--- src/rtl/half_adder_pkg.sv ---
// Shared constants and width helper for the registered multi-lane half adder.
package half_adder_pkg;

  localparam int unsigned HA_DEFAULT_WIDTH = 1;
  localparam int unsigned HA_MAX_WIDTH     = 64;

  // Bits needed to hold a lane count in 0..width inclusive.
  function automatic int unsigned carry_count_width(input int unsigned width);
    return $clog2(width + 1);
  endfunction

endpackage

--- src/rtl/half_adder_cell.sv ---
// Single combinational half-adder lane: one-bit sum and carry.
module half_adder_cell (
  input  logic a,
  input  logic b,
  output logic sum,
  output logic carry_out
);

  assign sum       = a ^ b;
  assign carry_out = a & b;

endmodule

--- src/rtl/half_adder.sv ---
// Registered WIDTH-lane half adder with a valid qualifier and one-cycle latency.
// Optional HALF_ADDER_CARRY_COUNT_EN adds a registered popcount of the carry lanes.
module half_adder
  import half_adder_pkg::*;
#(
  parameter int unsigned WIDTH = HA_DEFAULT_WIDTH
) (
  input  logic             clk,
  input  logic             rst,
  input  logic             in_valid,
  input  logic [WIDTH-1:0] a,
  input  logic [WIDTH-1:0] b,
  output logic             out_valid,
  output logic [WIDTH-1:0] sum,
  output logic [WIDTH-1:0] carry_out
`ifdef HALF_ADDER_CARRY_COUNT_EN
  ,
  output logic [carry_count_width(WIDTH)-1:0] carry_count
`endif
);

  if (WIDTH < 1 || WIDTH > HA_MAX_WIDTH) begin : g_bad_width
    $error("half_adder: WIDTH out of range");
  end

  logic [WIDTH-1:0] sum_w, carry_w;

  for (genvar i = 0; i < WIDTH; i++) begin : g_lane
    half_adder_cell u_cell (
      .a         (a[i]),
      .b         (b[i]),
      .sum       (sum_w[i]),
      .carry_out (carry_w[i])
    );
  end

  logic             out_valid_d, out_valid_q;
  logic [WIDTH-1:0] sum_d, sum_q;
  logic [WIDTH-1:0] carry_d, carry_q;

`ifdef HALF_ADDER_CARRY_COUNT_EN
  localparam int unsigned CntW = carry_count_width(WIDTH);

  logic [CntW-1:0] cnt_w, cnt_d, cnt_q;

  always_comb begin
    cnt_w = '0;
    for (int unsigned i = 0; i < WIDTH; i++) begin
      cnt_w = cnt_w + CntW'(carry_w[i]);
    end
    cnt_d = in_valid ? cnt_w : cnt_q;
  end

  always_ff @(posedge clk) begin
    if (rst) begin
      cnt_q <= '0;
    end else begin
      cnt_q <= cnt_d;
    end
  end

  assign carry_count = cnt_q;
`endif

  // Data registers only load on accepted inputs, so X on idle inputs never reaches them.
  always_comb begin
    out_valid_d = in_valid;
    sum_d       = in_valid ? sum_w   : sum_q;
    carry_d     = in_valid ? carry_w : carry_q;
  end

  always_ff @(posedge clk) begin
    if (rst) begin
      out_valid_q <= 1'b0;
      sum_q       <= '0;
      carry_q     <= '0;
    end else begin
      out_valid_q <= out_valid_d;
      sum_q       <= sum_d;
      carry_q     <= carry_d;
    end
  end

  assign out_valid = out_valid_q;
  assign sum       = sum_q;
  assign carry_out = carry_q;

endmodule

--- config.mk ---
export PLATFORM = asap7
export DESIGN_NAME = half_adder
export DESIGN_NICKNAME = d
export VERILOG_FILES = /design/src/rtl/half_adder_pkg.sv /design/src/rtl/half_adder_cell.sv /design/src/rtl/half_adder.sv
export SDC_FILE = /design/constraint.sdc
export NUM_CORES = 1
export LEC_CHECK = 0
export BUFFER_PORTS_ARGS = -buffer_cell BUFx3_ASAP7_75t_R
export CAP_MARGIN = 40
export CORE_AREA = 1 1 5.1 5.3
export CORNER = TC
export DETAILED_ROUTE_END_ITERATION = 6
export DIE_AREA = 0 0 6.1 6.3
export PLACE_DENSITY_LB_ADDON = 0.1
export RECOVER_POWER = 100
export SETUP_SLACK_MARGIN = 5.0
export SYNTH_ARGS = -nofsm -noshare
export SYNTH_HDL_FRONTEND = slang
export SYNTH_SLANG_ARGS = --single-unit
export TNS_END_PERCENT = 1
--- constraint.sdc ---
# times in ps, capacitances in fF
create_clock -name clk -period 240 [get_ports clk]
set_input_delay 48 -clock clk [delete_from_list [all_inputs] [get_ports clk]]
set_output_delay 48 -clock clk [all_outputs]
set_load 3 [all_outputs]
# Word-level counts from Yosys, hierarchy flattened
# Cells that the tools add are included.
# Widths: inputs -> output; s select.
# op_classes
addsub	0
mul	0
div	0
order_cmp	0
n_eq_ne	0
shift	0
n_mux	0
bitwise_logic	2
n_reduce_logical	0
# op_table
cell	n
$and 1x1->1	1
$xor 1x1->1	1
# word_totals
register_bits	3
latchBits	0
ram_bits	0
romBits	0
in_bits	5
output_inout_bits	3
elab_cells	5
n_memories	0

# Depth between registers and ports, before layout
# Gate-level depths: netlist of run 1.
# depth
depth_word	1
mapped_depth	3
depth_no_buf	3

# By module
# Synthesis of run 1 repeated with hierarchy kept, for this count alone.
# hier_totals
cells_unflattened	16
hier_area_um2	1.954
# modules_own_cells
mod	instances	cells_each	area_per_inst_um2	seq_area_each_um2
half_adder	1	14	1.691	0.875
half_adder_cell	1	2	0.262	0.000

# Least setup slack after synthesis of run 1
# OpenSTA, ideal clock, no wires.
# synth_path
kind	register to output
startpoint	register carry_q, in the netlist carry_out
endpoint	output carry_out
arrival_time_ps	73.8
required_time_ps	192.0
slack_ps	118.2
stages_incl_launch_ff	2
n_path_buf	0
path_cell_list	DFFHQNx1 > INVx1
# synth_rtl
element	line	source
from (decl)	half_adder.sv:39	logic [WIDTH-1:0] carry_d, carry_q;
from (signal assigned)	half_adder.sv:80	carry_q <= carry_d;
to (decl)	half_adder.sv:15	output logic [WIDTH-1:0] carry_out
# No word-level cell between the ends.

# Worst setup path in the final report of run 1
# layout_path
startpoint	register carry_q, in the netlist carry_out
endpoint	output carry_out
# No word-level cell between the ends.

==> results of run 1 <==
-- logic make-up (layout without fill, tap and decap cells) --
family / after synthesis / count (layout)
and+or+nand+nor: 4 / 4
buffers and inverters: 4 / 15
xor gates and xnor gates: 1 / 1
AOI/OAI and AO/OA: 2 / 2
DFF: 3 / 3
-- cells in the final DEF (no fill, tap or decap), drive strengths merged --
| master | n |
|---|---|
| BUF | 11 |
| INV | 4 |
| DFFHQN | 3 |
| NOR2 | 1 |
| AND3 | 1 |
| OA21 | 1 |
| AND2 | 1 |
| XNOR2 | 1 |
| NAND2 | 1 |
| OA211 | 1 |
-- routing by layer --
metal,part of all wire,global-route usage,vias up
M1,-,-,62
M2,0.34,0.0194,54
M4,0.28,0.0275,2
M5,0.063,0.0229,0
M3,0.28,0.00814,12
M6,0,0,0
M7,0,0,-
-- registers in the layout, summed over array words and instances, names as in the netlist --
register,count
carry_out,1
out_valid,1
sum,1
-- worst min path at each step --
| stage | end | depth (start not counted) | slack, ps | start |
|---|---|---|---|---|
| 4_1_cts | out_valid$_SDFF_PP0_ | 2 | 39 | in_valid |
| 3_5_place_dp | carry_out$_SDFFE_PP0P_ | 2 | 76 | carry_out$_SDFFE_PP0P_ |
| 5_1_grt | out_valid$_SDFF_PP0_ | 2 | 39 | in_valid |
| 6_report | out_valid$_SDFF_PP0_ | 2 | 39 | in_valid |
| 3_3_place_gp | carry_out$_SDFFE_PP0P_ | 2 | 76 | carry_out$_SDFFE_PP0P_ |
| 2_1_floorplan | out_valid$_SDFF_PP0_ | 1 | 55 | in_valid |
-- metrics by stage --
step	instance area, µm²	power, µW	std cells	utilization
6_report	3.51	46.7	55	0.214
5_1_grt	3.51	48.2	55	0.214
4_1_cts	3.57	47.6	55	0.218
3_5_place_dp	3.28	23.4	51	0.200
3_3_place_gp	3.28	23.4	51	0.200
2_1_floorplan	1.79	19.8	14	-
-- worst register-to-register path, stage by stage, from the launching register on --
cell and delay (ps):
DFFHQNx1 54, NOR2x1 15, OA21x2 21
-- area by class of cell --
type	instances	area, µm²
Timing Repair Buffer	7	0.554
Inverter	4	0.175
Sequential cell	3	0.875
Tap cell	30	0.875
Clock buffer	4	0.292
Multi-Input combinational cell	7	0.744
Fill cell	98	12.9
-- power by group --
part           switching (µW)  internal [µW]  leakage [µW]  total, µW
Clock                    7.54           16.6      0.000273       24.1
Combinational            2.96           3.44       0.00143       6.41
Sequential              0.315           15.8      0.000677       16.1
-- cells in the mapped netlist --
library cell	n	area, µm²
NAND2x1	1	0.0875
NOR2x1	1	0.0875
AND3x1	1	0.0875
OA21x2	1	0.102
DFFHQNx1	3	0.875
XNOR2x1	1	0.175
OA211x2	1	0.117
INVx1	4	0.175
AND2x2	1	0.0875
==> summary.md, run 1 <==
| Metric | Value |
|---|---|
| Layout cell share with drive strength beyond 1 | 0.560 |
| Final nets | 31 |
| Residual DRC | 0 |
| CORE AREA | 16.4 µm² |
| Setup Crit Path Kind | flip-flop to output port |
| CP Depth | 2 |
| Drt first pass iters | 2 |
| Netlist cell types | 9 |
| Max Cap Viol | 0 |
| Detailed Route WL | 32 µm |
| Largest net degree at the start of global routing | 6 |
| CTS sink cnt | 3 |
| Vias/cell | 2.36 |
| Final Hold Vio Count | 0 |
| Num rows | 15 |
| M2 WL | 11 µm |
| Max VDD drop | 1.67 mV |
| Post-synthesis sequential area ratio | 0.488 |
| Adder-cell area share of the yosys netlist | 0 |
| CTS tree | done |
| Final period utilization | 0.714 |
| Postcts setup bufs | 0 |
| RSZ-0062 raised after global routing | no |
| #FFs+latches synth | 3 |
| Post-DP HPWL | ~27 µm |
| Syn_area_per_cell | 0.128 µm² |
| Root buffer cell | BUFx2 |
| # H-tree levels | 1 |
| Status | complete, no violations |
| Die Wd | 6.10 µm |
| Clock Path Buffers | 2 |
| Post-CTS resize count | 0 |
| Starting density of the core | 0.109 |
| Crit path max fanout | 2 |
| CP endpoint | carry_out |
| Final worst path period need | 171 ps |
| Pleak | 0.00239 µW |
| Hold Buf Count CTS | 0 |
| Total CTS buffers | 3 |
| Reg2reg setup slack | 139 ps |
| Startpoint class of the critical path | flip-flop |
| Synthesized area | 1.79 µm² |
| Critical Path AT | 123 ps |
| Maximum clock rate | 5.84 GHz |
| Gpl congestion | 0.457 |
| Vias in the first global route | 125 |
| Number of DRC markers in iteration 0 | 5 |
| Vias | 130 |
| Syn Inst Count | 14 |
| Worst Max-Slew Pin Slew | approximately 27 ps |
| Slowest stage cell on the critical path | DFFHQNx1 |
| Hold Slack | 39.4 ps |
| Reg2reg path depth | 2 |
| Global-route wire length before repair | between 40 and 50 µm |
| GRT overflow | 0 |
| Syn Nets | 19 |
| Yosys warning count | 1 |
| Final count of negative-setup-slack endpoints | 0 |
| I/O Pins | 8 |
| Worst stage delay on the critical path | around 54 ps |
| Worst r2r src | carry_out$_SDFFE_PP0P_ |
| Launch point of the worst path | carry_out$_SDFFE_PP0P_ |
| PortBufs | 7 |
| Setup TNS | 0 ps |
| Clock-pin slew of the registers on the worst-case setup and hold paths | ~9.6 ps |
| Compound-Gate Fraction of Synth Area | 0.122 |
| Worst path bufs/invs | 2 |
| GR Util All Layers | 0.0142 |
| CP endpoint kind | output port |
| ANT cells | 0 |
| Worst EP required | 192 ps |
| Die Area | between 30 and 40 µm² |
| Max transition margin | 0.915 |
| Post-synthesis simple-gate area fraction | 0.195 |
| Crit-path cells | INVx1 > BUFx2 |
| M4 WL | 9 µm |
| DIE HEIGHT | 6.30 µm |
| Wire length per cell | slightly below 0.6 µm |
| CP delay by family, top | flip-flops |
| M3 wire length | 9 µm |
| Clock latency on the worst-skew pair | 34 ps |
| Pre-CTS setup slack | 97.8 ps |
| Final WS setup | 68.6 ps |
| Main combinational cell family by area after synthesis | simple AND/OR/NAND/NOR gates |
| Xor and xnor area share after synthesis | 0.0976 |
| Clock skew | 0 ps |
| PwrDens | 13300 mW/mm² |
| Final Slew Violations | 0 |
| HP Class | input port to flip-flop |
| FF-to-FF End | carry_out$_SDFFE_PP0P_ |
| Antenna-violating nets left | 0 |
| Area grow syn2layout | 96.0% |
(Power assumes the default switching activity.)
==> run 2: changes to the inputs <==
--- a/config.mk
+++ b/config.mk
@@ -5,6 +5,7 @@
 export SDC_FILE = /design/constraint.sdc
 export NUM_CORES = 1
 export LEC_CHECK = 0
+export ABC_AREA = 1
 export BUFFER_PORTS_ARGS = -buffer_cell BUFx3_ASAP7_75t_R
 export CAP_MARGIN = 40
 export CORE_AREA = 1 1 5.1 5.3
==> constraint.sdc (replaced) <==
# times in ps, capacitances in fF
create_clock -name clk -period 175 [get_ports clk]
set_input_delay 35 -clock clk [delete_from_list [all_inputs] [get_ports clk]]
set_output_delay 35 -clock clk [all_outputs]
set_load 3 [all_outputs]
==> run 2 against run 1 <==
Die area stayed put. Routed wire length stayed put. Critical endpoint unchanged. Largest power group unchanged. Synthesized area is 9.8% higher. Clock power is 35% higher. Count of clock-buffer cells in the layout stayed put. Global-route usage is 0.058 points lower. Clock skew stayed put. Sequential share of layout area is 1.1 points lower. Non-clock buffer count stayed put. Final cell count is 1.8% higher.
==> summary.md, run 2 <==
| Metric | Value |
|---|---|
| Final nets | 32 |
| DIE HEIGHT | 6.30 µm |
| CP endpoint kind | output port |
| CTS tree | done |
| Top cell type by total area after synthesis | DFFHQNx1 |
| Detailed Route WL | roughly 32 µm |
| Pleak | 0.00243 µW |
| GRT overflow | 0 |
| Layout cell share with drive strength beyond 1 | 0.500 |
| Final Hold Vio Count | 0 |
| Top cells by area, synth | DFFHQNx1 (44%), NAND2x1 (8.9%), XOR2x1 (8.9%) |
| Syn Inst Count | 15 |
| Syn_area_per_cell | 0.131 µm² |
| Max Cap Viol | 0 |
| PortBufs | 7 |
| Final worst path period need | 160 ps |
| Final Slew Violations | 0 |
| Number of DRC markers in iteration 0 | 0 |
| Clock-pin slew of the registers on the worst-case setup and hold paths | 9 ps |
| Post-CTS resize count | 0 |
| Die Area | 38.4 µm² |
| Final period utilization | 0.914 |
| Hold Path Sink | sum$_SDFFE_PP0P_ |
| Worst r2r src | carry_out$_SDFFE_PP0P_ |
| Synthesized area | 1.97 µm² |
| PwrDens | 17900 mW/mm² |
| Gpl congestion | about 0.46 |
| ANT cells | 0 |
| Worst Max-Slew Pin Slew | 37.4 ps |
| Post-Layout Cell Count | 56 |
| RSZ-0062 raised after global routing | no |
| Placed cell count | 52 |
| Final count of negative-setup-slack endpoints | 0 |
| Postcts setup bufs | 0 |
| Syn Nets | 20 |
| Total CTS buffers | 3 |
| Pre-CTS setup slack | about 54 ps |
| Synth top cells by count | DFFHQNx1 (3), INVx1 (3), NAND2x1 (2) |
| Drt first pass iters | 1 |
| Top cell type's share of synthesized area | 0.444 |
| GR Util All Layers | 0.0137 |
| Yosys warning count | 1 |
| M2 WL | 10 µm |
| Largest net degree at the start of global routing | 4 |
| Residual DRC | 0 |
| Max VDD drop | 3.06 mV |
| Slowest stage cell on the critical path | DFFHQNx1 |
| Reg2reg path depth | 2 |
| FF-to-FF End | carry_out$_SDFFE_PP0P_ |
| Most common cell after layout, fill and taps aside | BUFx2 |
| I/O Pins | 8 |
| Crit path max fanout | 2 |
| Global-route wire length before repair | 57 µm |
| Max transition margin | 0.883 |
| Final WS setup | 15.1 ps |
| CORE AREA | about 16 µm² |
| Clock skew | 0 ps |
| Num rows | 15 |
| Antenna-violating nets left | 0 |
| Clock Path Buffers | 2 |
| Vias in the first global route | 172 |
| Maximum clock rate | 6.25 GHz |
| Post-DP HPWL | 31.1 µm |
| Status | complete, no violations |
| Power Total | approximately 66 µW |
| HP Class | input port to flip-flop |
| Leading cell types in the layout, fill and taps excluded | BUFx2 (7), INVx1 (4), BUFx3 (4) |
| M4 WL | 5 µm |
| Reg2reg setup slack | 73 ps |
| WHS Path Cells | 2 |
| Critical Path AT | around 120 ps |
| Hold Buf Count CTS | 0 |
| Setup TNS | 0 ps |
| Setup Crit Path Kind | flip-flop to output port |
| Vias/cell | 2.55 |
| Worst EP required | between 100 and 150 ps |
| Predominant post-synthesis flop cell | DFFHQNx1 |
| Vias | about 140 |
| Clock latency on the worst-skew pair | 33 ps |
| Root buffer cell | BUFx2 |
| Worst stage delay on the critical path | approximately 55 ps |
| Area grow syn2layout | 86.7% |
| # H-tree levels | 1 |
| M3 wire length | ~10 µm |
| Netlist cell types | 10 |
| CTS sink cnt | 3 |
| Wire length per cell | 0.571 µm |
| Hold Crit Start | rst |
| Die Wd | 6.10 µm |
| #FFs+latches synth | 3 |
| Starting density of the core | 0.120 |
| Share of async-settable or async-resettable flops after synthesis | 0 |
| Crit-path cells | INVx1 > BUFx2 |
| Hold Slack | 14.2 ps |
| Post-synthesis sequential area ratio | 0.444 |
| Startpoint class of the critical path | flip-flop |
-- run 2: kinds of logic (layout without fill, tap and decap cells) --
kind of cell | count (synthesis) | in the layout | share of synthesized area
AND/OR/NAND/NOR | 4 | 4 | 0.207
buffers and inverters | 4 | 15 | 0.104
flip-flops | 3 | 3 | 0.444
AO/OA/AOI/OAI | 3 | 3 | 0.156
XOR/XNOR | 1 | 1 | 0.0889
-- run 2: layout make-up --
cell class	count	area (µm²)
inverter	4	0.175
tap	30	0.875
timing repair buffer	7	0.569
clock buffer	4	0.292
multi-input combinational	8	0.889
fill	86	12.7
sequential	3	0.875
-- run 2: worst max-delay path, delay by kind of cell, from the launching register on --
| family | cells | cell delay, ps |
|---|---|---|
| buffers and inverters | 2 | 36 |
| flip-flops | 1 | 55 |
-- run 2: layer usage --
layer	global-route usage	up-vias	share of wire
M1	-	63	-
M7	0	-	0
M4	0.00803	6	0.16
M5	0.0250	0	0.16
M2	0.0194	64	0.31
M6	0	0	0
M3	0.0179	10	0.31
-- run 2: stage by stage --
step | util | cell area (µm²)
2_1_floorplan | - | 1.97
3_3_place_gp | 0.211 | 3.46
3_5_place_dp | 0.211 | 3.46
4_1_cts | 0.228 | 3.75
5_1_grt | 0.224 | 3.67
6_report | 0.224 | 3.67
-- run 2: report_power, final --
group          internal [µW]  switching, µW  leakage, µW
logic                   5.15           5.37      0.00147
clock network           22.7           9.79     0.000273
registers               22.0          0.589     0.000680
total                   49.8           15.7      0.00243
-- run 2: worst max path at each step --
stage                           start               end  slack (ps)
2_1_floorplan        sum$_SDFFE_PP0P_  sum$_SDFFE_PP0P_          60
3_3_place_gp   carry_out$_SDFFE_PP0P_         carry_out          53
3_5_place_dp   carry_out$_SDFFE_PP0P_         carry_out          54
4_1_cts        carry_out$_SDFFE_PP0P_         carry_out          15
5_1_grt        carry_out$_SDFFE_PP0P_         carry_out          10
6_report       carry_out$_SDFFE_PP0P_         carry_out          15
==> run 3: changes to the inputs <==
--- a/config.mk
+++ b/config.mk
@@ -12,7 +12,7 @@
 export CORNER = TC
 export DETAILED_ROUTE_END_ITERATION = 6
 export DIE_AREA = 0 0 6.1 6.3
-export PLACE_DENSITY_LB_ADDON = 0.1
+export PLACE_DENSITY = 0.35
 export RECOVER_POWER = 100
 export SETUP_SLACK_MARGIN = 5.0
 export SYNTH_ARGS = -nofsm -noshare
==> run 3 against run 2 <==
Via count shrank 1.4%. Sequential power is essentially flat. First-iteration DRC count grew 2. Routed wire length shrank 3.1%. Maximum frequency grew 0.76%. Largest cell class unchanged.
==> summary.md, run 3 (synthesized netlist as in run 2, its figures left out) <==
| Metric | Value |
|---|---|
| Setup Crit Path Kind | flip-flop to output port |
| PwrDens | 17900 mW/mm² |
| Die Area | 38.4 µm² |
| Wire length per cell | 0.554 µm |
| Largest net degree at the start of global routing | 4 |
| CTS sink cnt | 3 |
| I/O Pins | 8 |
| Hold Crit Start | rst |
| Total CTS buffers | 3 |
| Final worst path period need | roughly 160 ps |
| FF-to-FF End | carry_out$_SDFFE_PP0P_ |
| Critical Path AT | 124 ps |
| Startpoint class of the critical path | flip-flop |
| Gpl congestion | 0.457 |
| Max VDD drop | 3.05 mV |
| Residual DRC | 0 |
| Fin util | 0.224 |
| Final Slew Violations | 0 |
| Reg2reg setup slack | 74 ps |
| Hold Path Sink | sum$_SDFFE_PP0P_ |
| Status | complete, no violations |
| Pleak | 0.00243 µW |
| RSZ-0062 raised after global routing | no |
| Max Cap Viol | 0 |
| Postcts setup bufs | 0 |
| Area grow syn2layout | 86.7% |
| Vias | ~140 |
| Setup TNS | 0 ps |
| Final period utilization | 0.907 |
| Post-DP HPWL | 29.6 µm |
| Global-route wire length before repair | 62 µm |
| Leading cell types in the layout, fill and taps excluded | BUFx2 (7), INVx1 (4), BUFx3 (4) |
| CP endpoint kind | output port |
| Detailed Route WL | about 31 µm |
| Starting density of the core | 0.120 |
| Clock latency on the worst-skew pair | about 33 ps |
| Layout cell share with drive strength beyond 1 | 0.500 |
| Num rows | 15 |
| Maximum clock rate | approximately 6.3 GHz |
| Final Hold Vio Count | 0 |
| Clock-pin slew of the registers on the worst-case setup and hold paths | 9 ps |
| WHS Path Cells | 2 |
| Crit path max fanout | 2 |
| Drt first pass iters | 3 |
| Vias/cell | 2.52 |
| Worst r2r src | carry_out$_SDFFE_PP0P_ |
| Final Cell Area | 3.67 µm² |
| Most common cell after layout, fill and taps aside | BUFx2 |
| PortBufs | 7 |
| Placed inst area | 3.46 µm² |
| Hold Buf Count CTS | 0 |
| GRT overflow | 0 |
| CORE AREA | between 15 and 20 µm² |
| Post-Layout Cell Count | 56 |
| Worst EP required | 140 ps |
| Antenna-violating nets left | 0 |
| Hold Slack | 14.0 ps |
| Final count of negative-setup-slack endpoints | 0 |
| Max transition margin | 0.886 |
| DIE HEIGHT | 6.30 µm |
| Worst Max-Slew Pin Slew | between 30 and 40 ps |
| Placed cell count | 52 |
| HP Class | input port to flip-flop |
| Die Wd | a little over 6 µm |
| Clock skew | 0 ps |
| FILL cells | 84 |
| Post-CTS resize count | 0 |
| Root buffer cell | BUFx2 |
| GR Util All Layers | 0.0146 |
| Final nets | 32 |
| # H-tree levels | 1 |
| Reg2reg path depth | 2 |
| Clock Path Buffers | 2 |
| CTS tree | done |
| Number of DRC markers in iteration 0 | 2 |
| Vias in the first global route | roughly 180 |
| ANT cells | 0 |
==> run 3: how the worst max path moves through the flow <==
stage | from | endpoint | slack, ps | cells after the start
2_1_floorplan | sum$_SDFFE_PP0P_ | sum$_SDFFE_PP0P_ | 60 | 3
3_3_place_gp | carry_out$_SDFFE_PP0P_ | carry_out | 54 | 2
3_5_place_dp | carry_out$_SDFFE_PP0P_ | carry_out | 54 | 2
4_1_cts | carry_out$_SDFFE_PP0P_ | carry_out | 17 | 2
5_1_grt | carry_out$_SDFFE_PP0P_ | carry_out | 10 | 2
6_report | carry_out$_SDFFE_PP0P_ | carry_out | 16 | 2
==> run 3: layout make-up <==
| cell class | count | area, µm² | area share |
|---|---|---|---|
| Multi-Input combinational cell | 8 | 0.889 | 0.242 |
| Sequential cell | 3 | 0.875 | 0.238 |
| Tap cell | 30 | 0.875 | 0.238 |
| Timing Repair Buffer | 7 | 0.569 | 0.155 |
| Clock buffer | 4 | 0.292 | 0.0794 |
| Inverter | 4 | 0.175 | 0.0476 |
==> run 3: power breakdown <==
group,switching [µW],total [µW],internal [µW]
Sequential,0.563,22.5,22.0
Combinational,5.37,10.5,5.15
Clock,9.85,32.6,22.7
Total,15.8,65.6,49.8
==> run 3: metal layers <==
layer / GRT usage / vias to the layer above / routed length, µm
M5: 0.0272 / 0 / 7
M6: 0 / 0 / 0
M4: 0.0103 / 7 / 2
M2: 0.0194 / 60 / 11
M3: 0.0187 / 10 / 10
M1: - / 64 / -
M7: 0 / - / 0
==> run 3: critical path, stage by stage, from the launching register on <==
cell      delay [ps]
DFFHQNx1          54
INVx1             12
BUFx2             24
==> run 3: metrics by stage <==
step	total power [µW]	setup WS [ps]
after floorplan	28.8	60.3
after global placement	34.4	54.4
after detailed placement	34.4	54.4
after CTS	67.0	17.3
after global routing	68.6	10.1
final	65.6	16.3
